`config.mk`:
```
export PLATFORM = asap7
export DESIGN_NAME = mem_port_arbiter
export DESIGN_NICKNAME = d
export VERILOG_FILES = /design/src/rtl/mem_port_arbiter.sv
export SDC_FILE = /design/constraint.sdc
export NUM_CORES = 1
export LEC_CHECK = 0
export ABC_AREA = 1
export CORE_ASPECT_RATIO = 1.5
export CORE_UTILIZATION = 35
export CORNER = TC
export DETAILED_ROUTE_END_ITERATION = 12
export DONT_BUFFER_PORTS = 1
export PLACE_DENSITY_LB_ADDON = 0.08
export SYNTH_ARGS = -nofsm -noshare
export SYNTH_HDL_FRONTEND = slang
export SYNTH_SLANG_ARGS = --single-unit
```
`constraint.sdc`:
```
# times in ps, capacitances in fF
create_clock -name clock -period 340 [get_ports clock]
set_input_delay 17 -clock clock [delete_from_list [all_inputs] [get_ports clock]]
set_output_delay 17 -clock clock [all_outputs]
set_load 3 [all_outputs]
```
`src/rtl/mem_port_arbiter.sv`:
```
// Arbitrates a fetch port and a data port onto one single-cycle memory with WAIT_CYCLES hold time.
// Round-robin arbitration when ARB_ROUND_ROBIN_EN is defined, fixed data-first priority otherwise.
module mem_port_arbiter #(
  parameter int unsigned WAIT_CYCLES = 1
) (
  input  logic        clock,
  input  logic        reset,
  input  logic        i_req,
  input  logic [31:0] i_addr,
  output logic        i_ack,
  output logic [31:0] i_rdata,
  input  logic        d_req,
  input  logic        d_we,
  input  logic [31:0] d_addr,
  input  logic [31:0] d_wdata,
  output logic        d_ack,
  output logic [31:0] d_rdata,
  output logic        mem_ren,
  output logic        mem_wen,
  output logic [31:0] mem_addr,
  output logic [31:0] mem_din,
  input  logic [31:0] mem_dout,
  output logic        busy
);

  typedef enum logic [1:0] {IDLE, ACCESS, RESP} state_t;

  state_t     state;
  logic [3:0] count;
  logic       owner_d;
  logic       pick_d;
  logic       gnt_vld;
  logic       gnt_d;

`ifdef ARB_ROUND_ROBIN_EN
  logic last_d;
  assign pick_d = d_req && (!i_req || !last_d);
`else
  assign pick_d = d_req;
`endif

  always_comb begin
    gnt_vld = 1'b0;
    gnt_d   = pick_d;
    case (state)
      IDLE: gnt_vld = i_req | d_req;
      RESP: begin
        gnt_d   = !owner_d;
        gnt_vld = owner_d ? i_req : d_req;
`ifndef ARB_ROUND_ROBIN_EN
        // A data port that keeps requesting sends us back through IDLE, where it wins again.
        if (owner_d && d_req) gnt_vld = 1'b0;
`endif
      end
      default: ;
    endcase
  end

  always_ff @(posedge clock or negedge reset) begin
    if (!reset) begin
      state    <= IDLE;
      count    <= 4'd0;
      owner_d  <= 1'b0;
      i_ack    <= 1'b0;
      d_ack    <= 1'b0;
      i_rdata  <= 32'd0;
      d_rdata  <= 32'd0;
      mem_ren  <= 1'b0;
      mem_wen  <= 1'b0;
      mem_addr <= 32'd0;
      mem_din  <= 32'd0;
      busy     <= 1'b0;
`ifdef ARB_ROUND_ROBIN_EN
      last_d   <= 1'b1;
`endif
    end else begin
      i_ack <= 1'b0;
      d_ack <= 1'b0;
      case (state)
        ACCESS: begin
          if (count == 4'd0) begin
            state    <= RESP;
            mem_ren  <= 1'b0;
            mem_wen  <= 1'b0;
            mem_addr <= 32'd0;
            mem_din  <= 32'd0;
            if (owner_d) begin
              d_ack <= 1'b1;
              if (mem_ren) d_rdata <= mem_dout;
            end else begin
              i_ack   <= 1'b1;
              i_rdata <= mem_dout;
            end
          end else begin
            count <= count - 4'd1;
          end
        end
        default: begin
          // IDLE and RESP share the grant path; the mem bus registers double as the request latch.
          if (gnt_vld) begin
            state    <= ACCESS;
            busy     <= 1'b1;
            count    <= 4'(WAIT_CYCLES);
            owner_d  <= gnt_d;
            mem_addr <= gnt_d ? d_addr : i_addr;
            mem_din  <= (gnt_d && d_we) ? d_wdata : 32'd0;
            mem_wen  <= gnt_d && d_we;
            mem_ren  <= !(gnt_d && d_we);
`ifdef ARB_ROUND_ROBIN_EN
            last_d   <= gnt_d;
`endif
          end else begin
            state <= IDLE;
            busy  <= 1'b0;
          end
        end
      endcase
    end
  end

endmodule

```
==> flow_metrics.tcl, run 1 <==
set metrics [dict create \
    synthArstFlopShare_pct 100 \
    rows 81 \
    power_switching_uw 1360 \
    synth_top_area_cell "DFFASRHQNx1" \
    dieWidth_um 16.7 \
    clkPwrFrac_pct 20.7 \
    p_int_uw 1680 \
    fin_worst_skew_ps 5.39 \
    grt_pass1_vias 7952 \
    htree_levels 4 \
    gp_congestion 0.543 \
    insertion_delay_ps 78 \
    synth.most_common_cell "INVx1" \
    slew_viol_final 0 \
    dr.pass1.iters 4 \
    die-area_sq_um 400 \
    whs_ps -1.28 \
    fin_crit_ps 331 \
    start_kind "register" \
    power_density_nw_per_um2 18400 \
    synth_top_cells_by_area "DFFASRHQNx1, OAI21x1, INVx1" \
    synth.distinct_cells 25 \
    fin_crit_sh_pct 97.5 \
    cts_tree "built" \
    yosysTopAreaCellShare_pct 47.0 \
    synth_seq_cells 140 \
    tns_ps 0 \
    syn_inst 827 \
    drc 0 \
    area_growth_pct 46.9 \
    ys.flop_type "DFFASRHQNx1" \
    root_buffer "BUFx8" \
    grt_pass1_wl_mm 4.29 \
    start_util_pct 35.3 \
    synth_common_cells "INVx1, OAI21x1, DFFASRHQNx1, NAND2x1" \
    maxSlewHeadroom_pct 46.7 \
    numPortBuffers 0 \
    cts.reportedPaths.clkPinSlew_ps 13 \
    numCtsBuffers 17 \
    outcome "complete, but fails checks" \
    syn_area_sq_um 113 \
    viasPerCell 5.63 \
    clock_sinks 140 \
    route.final.wire_length_mm 2.89 \
    setup_viol 0 \
    violations "hold timing" \
    dp_hpwl_mm 1.89 \
    wl_per_cell_um 1.76 \
    hold_violations 5 \
    cp.required_ps 410 \
    avgSynthCellArea_sq_um 0.137 \
    pwr-share-comb_pct 49.9 \
    critPathArrivalTime_ps 401 \
    final_antenna_net_count 0 \
    core_sq_um 320 \
    clock.fmax_mhz 3020 \
    worstPathMaxFanout 34 \
    fp.dieH_um 24.0 \
    ys_seq_area_share_pct 47.0 \
    max_cap_viol_count 0 \
    dp_cells 1107 \
    p_leak_uw 0.119 \
    hp-class "in2reg" \
    nets 1600 \
    stdcell_count 1642 \
    grt-ovfl-total 0 \
    grt_max_degree 77 \
    switching_share_pct 44.7 \
    pwr-share-seq_pct 29.4 \
    tightest_slew_ps 170 \
    drt_iter0_markers 80 \
    postCtsSetupRepairBufs 0 \
    crit_path_end_kind "register" \
    peakVddDrop_v 0.00616 \
    drive_above_1_share_pct 38.8 \
    critPathKind "reg2reg" \
    grt_usage_pct 8.49 \
    cts_max_path_buffers 2 \
    yosysWarnings 1 \
    num_antenna_cells 0 \
    vias 9239 \
    ios 266 \
]
==> per-stage QoR <==
step	worst slack, ps	instance area, sq um	util [%]	hold slack (ps)	total power, uW
final	8.59	166	51.9	-1.28	3050
after global routing	-3.01	166	51.9	-3.20	3180
after CTS	11.6	146	45.6	-56.0	2940
after detailed placement	27.9	122	38.1	-1.75	2160
after global placement	32.1	122	38.1	-1.74	2150
after floorplan	35.8	119	-	-4.16	2030
==> worst max-delay path, cell delays in order, from the launching register on <==
cell	delay [ps]
DFFASRHQNx1	84
INVx1	42
NAND3x2	30
AOI21x1	16
BUFx10	34
NAND3x1	31
BUFx2	26
OAI21x1	11
BUFx2	22
==> cell usage in the layout, fill, tap and decap left out <==
cell type / netlist / final
INVx3: 1 / 5
OA21x2: 2 / 2
TIEHIx1: 1 / 140
AND2x2: 1 / 1
XOR2x2: 1 / 1
INVx5: 0 / 5
BUFx10: 0 / 4
NAND3x1: 39 / 39
BUFx8: 0 / 5
OAI21x1: 172 / 172
INVx6: 0 / 1
NAND2x2: 2 / 3
BUFx3: 9 / 19
AO21x1: 2 / 2
INVx1: 240 / 240
INVx4: 1 / 2
BUFx2: 25 / 501
BUFx6f: 6 / 5
NAND3x2: 1 / 1
NOR3x2: 1 / 1
XNOR2x2: 1 / 1
AOI21x1: 39 / 39
OAI22x1: 2 / 2
DFFASRHQNx1: 140 / 140
BUFx16f: 0 / 16
NOR2x2: 1 / 1
NAND2x1: 98 / 97
NOR2x1: 35 / 35
==> state kept, by name, summed over array words and instances, names as in the netlist <==
| register | cells |
|---|---|
| mem_ren | 1 |
| d_ack | 1 |
| state | 2 |
| mem_addr | 32 |
| busy | 1 |
| d_rdata | 32 |
| mem_wen | 1 |
| mem_din | 32 |
| i_ack | 1 |
| i_rdata | 32 |
| count | 4 |
| owner_d | 1 |
==> cell type report <==
class	count	area, sq um
Tap cell	162	4.72
Inverter	242	10.7
Clock buffer	21	6.07
Timing Repair Buffer	529	39.7
Fill cell	1746	154
Tie cell	140	6.12
Clock inverter	11	1.01
Sequential cell	140	53.1
Multi-Input combinational cell	397	44.7
==> final timing paths <==
kind | start | end | slack, ps | cells after the start
max | state[1]$_DFFE_PN0P_ | mem_din[18]$_DFFE_PN0P_ | 9 | 8
min | d_wdata[23] | mem_din[23]$_DFFE_PN0P_ | -1 | 5
max reg2reg | state[1]$_DFFE_PN0P_ | mem_din[18]$_DFFE_PN0P_ | 9 | 8
min reg2reg | i_rdata[4]$_DFFE_PN0P_ | i_rdata[4]$_DFFE_PN0P_ | 56 | 1
max in group asynchronous | reset | mem_addr[20]$_DFFE_PN0P_ | 216 | 6
min in group asynchronous | reset | i_rdata[13]$_DFFE_PN0P_ | 17 | 5
==> what timing repair did <==
item	CTS	global route
hold buffers	229	274
endpoints found under the setup margin	0	20
hold endpoints to repair	275	70
==> power groups by stage <==
stage	Clock, uW	Sequential (uW)	Combinational (uW)
floorplan	0	886	1150
global placement	0	904	1250
detailed placement	0	903	1250
CTS	640	895	1400
global route	657	910	1610
finish	630	896	1520
==> kinds of logic (layout without fill, tap and decap cells) <==
group,after synthesis,after routing,share of synthesized area (%)
DFF,140,140,47.0
xor gates and xnor gates,2,2,0.284
and+or+nand+nor,178,178,16.8
other,1,140,0.0387
AOI/OAI and AO/OA,217,217,22.4
buffers and inverters,289,803,13.5
==> routing by layer <==
metal	track usage (%)	wire [um]	part of all wire, %	up-vias
M7	0	0	0	-
M4	3.83	267	9.2	137
M2	16.7	964	33	5011
M5	4.14	143	4.9	0
M3	17.1	1520	52	491
M1	-	-	-	3600
M6	0	0	0	0
Note: power is estimated with default switching activity, not from simulation.
==> inputs of run 2 (changes only) <==
--- a/config.mk
+++ b/config.mk
@@ -9,9 +9,9 @@
 export CORE_ASPECT_RATIO = 1.5
 export CORE_UTILIZATION = 35
 export CORNER = TC
+export CTS_CLUSTER_DIAMETER = 15
 export DETAILED_ROUTE_END_ITERATION = 12
 export DONT_BUFFER_PORTS = 1
-export PLACE_DENSITY_LB_ADDON = 0.08
 export SYNTH_ARGS = -nofsm -noshare
 export SYNTH_HDL_FRONTEND = slang
 export SYNTH_SLANG_ARGS = --single-unit
==> run 2 against run 1 <==
Compared with the run above: routed wire length decreased by 2.0%; hold slack got worse by 2.5 ps; the flow still finishes with violations (hold timing); maximum frequency increased by 1.1%; highest routed layer unchanged; first-iteration DRC count increased by 63%; critical endpoint is now mem_din[7]$_DFFE_PN0P_; worst setup slack improved by 3.6 ps; die area unchanged; power increased by 1.5%; combinational power increased by 5%.
==> flow_metrics.tcl, run 2 (synthesized netlist as in run 1, its figures left out) <==
set metrics [dict create \
    outcome "complete, but fails checks" \
    violations "hold timing" \
    hp-class "in2reg" \
    drt_iter0_markers 130 \
    root_buffer "BUFx8" \
    crit_path_end_kind "register" \
    setup_viol 0 \
    cts_max_path_buffers 2 \
    num_antenna_cells 0 \
    cts.reportedPaths.clkPinSlew_ps 12 \
    gp_congestion 0.543 \
    cpPeakStageDelay_ps 86 \
    viasPerCell 5.64 \
    m4_usage_pct 4.24 \
    p_leak_uw 0.121 \
    whs_ps -3.79 \
    drc 0 \
    grt_pass1_vias 7859 \
    grt_pass1_wl_mm 4.14 \
    path_cells "XOR2x2 -> AOI21x1 -> BUFx6f -> BUFx10 -> NAND3x1 -> BUFx2 -> OAI21x1 -> BUFx2" \
    grtUsagem3_pct 16.6 \
    dp_slack_ps 39.8 \
    peakVddDrop_v 0.00577 \
    fp.dieH_um 24.0 \
    wl_per_cell_um 1.73 \
    postCtsSetupRepairBufs 0 \
    drive_above_1_share_pct 38.5 \
    dieWidth_um 16.7 \
    critical-path-slowest-cell "DFFASRHQNx1" \
    critPathArrivalTime_ps 397 \
    numPortBuffers 0 \
    start_util_pct 35.3 \
    hold_violations 2 \
    area_growth_pct 46.9 \
    slew_viol_final 0 \
    final.fill_count 1535 \
    die-area_sq_um 400 \
    critPathKind "reg2reg" \
    timing.critical_path.mode_cell "BUFx2" \
    use_m2_pct 15.3 \
    critPathBufInv 4 \
    start_kind "register" \
    cts_tree "built" \
    crit_family "buffers and inverters" \
    numCtsBuffers 17 \
    rows 81 \
    layout_commonest_cell "BUFx2" \
    final_antenna_net_count 0 \
    dr.pass1.iters 4 \
    grt-ovfl-total 0 \
    ios 266 \
    clock_sinks 140 \
    final_cell_mix "BUFx2, INVx1, OAI21x1" \
    maxSlewHeadroom_pct 22.6 \
    setup_ws_ps 12.2 \
    power_uw 3090 \
    busiest_layer "M3" \
    cp.required_ps 409 \
    clock.fmax_mhz 3050 \
    stdcell_count 1634 \
    fin_worst_skew_ps 5.91 \
    power_density_nw_per_um2 18600 \
    dp_cells 1107 \
    max_cap_viol_count 0 \
    grt_max_degree 96 \
    route.final.wire_length_mm 2.83 \
    vias 9208 \
    nets 1598 \
    fin_crit_ps 328 \
    grt_usage_pct 8.10 \
    fin_crit_sh_pct 96.4 \
    htree_levels 4 \
    worstPathMaxFanout 29 \
    insertion_delay_ps 79 \
    dp_hpwl_mm 1.83 \
    tightest_slew_ps 248 \
    core_sq_um 320 \
]
-- run 2: cell count changes in the layout (fill, tap and decap cells not counted), moves of 3 or more --
cell / delta
BUFx3: -5
INVx3: -4
BUFx6f: +3
BUFx8: +3
INVx5: -5
-- run 2: final timing paths --
kind                                        start                  endpoint  slack (ps)  cells after the start
hold reg to reg            i_rdata[4]$_DFFE_PN0P_    i_rdata[4]$_DFFE_PN0P_          56                      1
max in group asynchronous                   reset  mem_addr[12]$_DFFE_PN0P_         236                      5
setup reg to reg              owner_d$_DFFE_PN0P_    mem_din[7]$_DFFE_PN0P_          12                      8
hold / removal                          d_addr[8]   mem_addr[8]$_DFFE_PN0P_          -4                      6
min in group asynchronous                   reset   i_rdata[24]$_DFFE_PN0P_           9                      5
setup / recovery              owner_d$_DFFE_PN0P_    mem_din[7]$_DFFE_PN0P_          12                      8
-- run 2: through the flow --
step / area [sq um] / util, % / setup TNS [ps]
2_1_floorplan: 119 / - / 0
3_3_place_gp: 123 / 38.3 / 0
3_5_place_dp: 123 / 38.3 / 0
4_1_cts: 146 / 45.6 / 0
5_1_grt: 166 / 51.9 / -1.15
6_report: 166 / 51.9 / 0
-- run 2: report_power, final --
part	internal [uW]	total (uW)	switching (uW)	leakage, uW
combinational	579	1590	1010	0.0877
clock	399	604	205	0.0102
sequential	771	898	127	0.0231
total	1750	3090	1340	0.121
-- run 2: cell type report --
| cell class | count | area [sq um] | share of cell area [%] |
|---|---|---|---|
| timing repair buffer | 527 | 40.2 | 24.2 |
| clock inverter | 1 | 0.0875 | 0.0527 |
| tie | 140 | 6.12 | 3.69 |
| multi-input combinational | 397 | 44.6 | 26.9 |
| clock buffer | 25 | 6.53 | 3.94 |
| inverter | 242 | 10.7 | 6.43 |
| tap | 162 | 4.72 | 2.85 |
| sequential | 140 | 53.1 | 32.0 |
-- run 2: worst min-delay path: cells and delay by family --
kind | cells | cell delay [ps]
buf+inv | 3 | 42
compound gates | 3 | 28
-- run 2: timing repair --
action,4_1_cts,5_1_grt
setup endpoints to repair,0,4
hold buffers,228,273
hold endpoints to repair,274,70
-- run 2: per-layer routing --
metal  part of all wire [%]  routed length [um]  vias up
M3                       53                1500      537
M1                        -                   -     3590
M4                       10                 293      147
M5                      5.2                 147        0
M7                        0                   0        -
M2                       31                 889     4934
M6                        0                   0        0
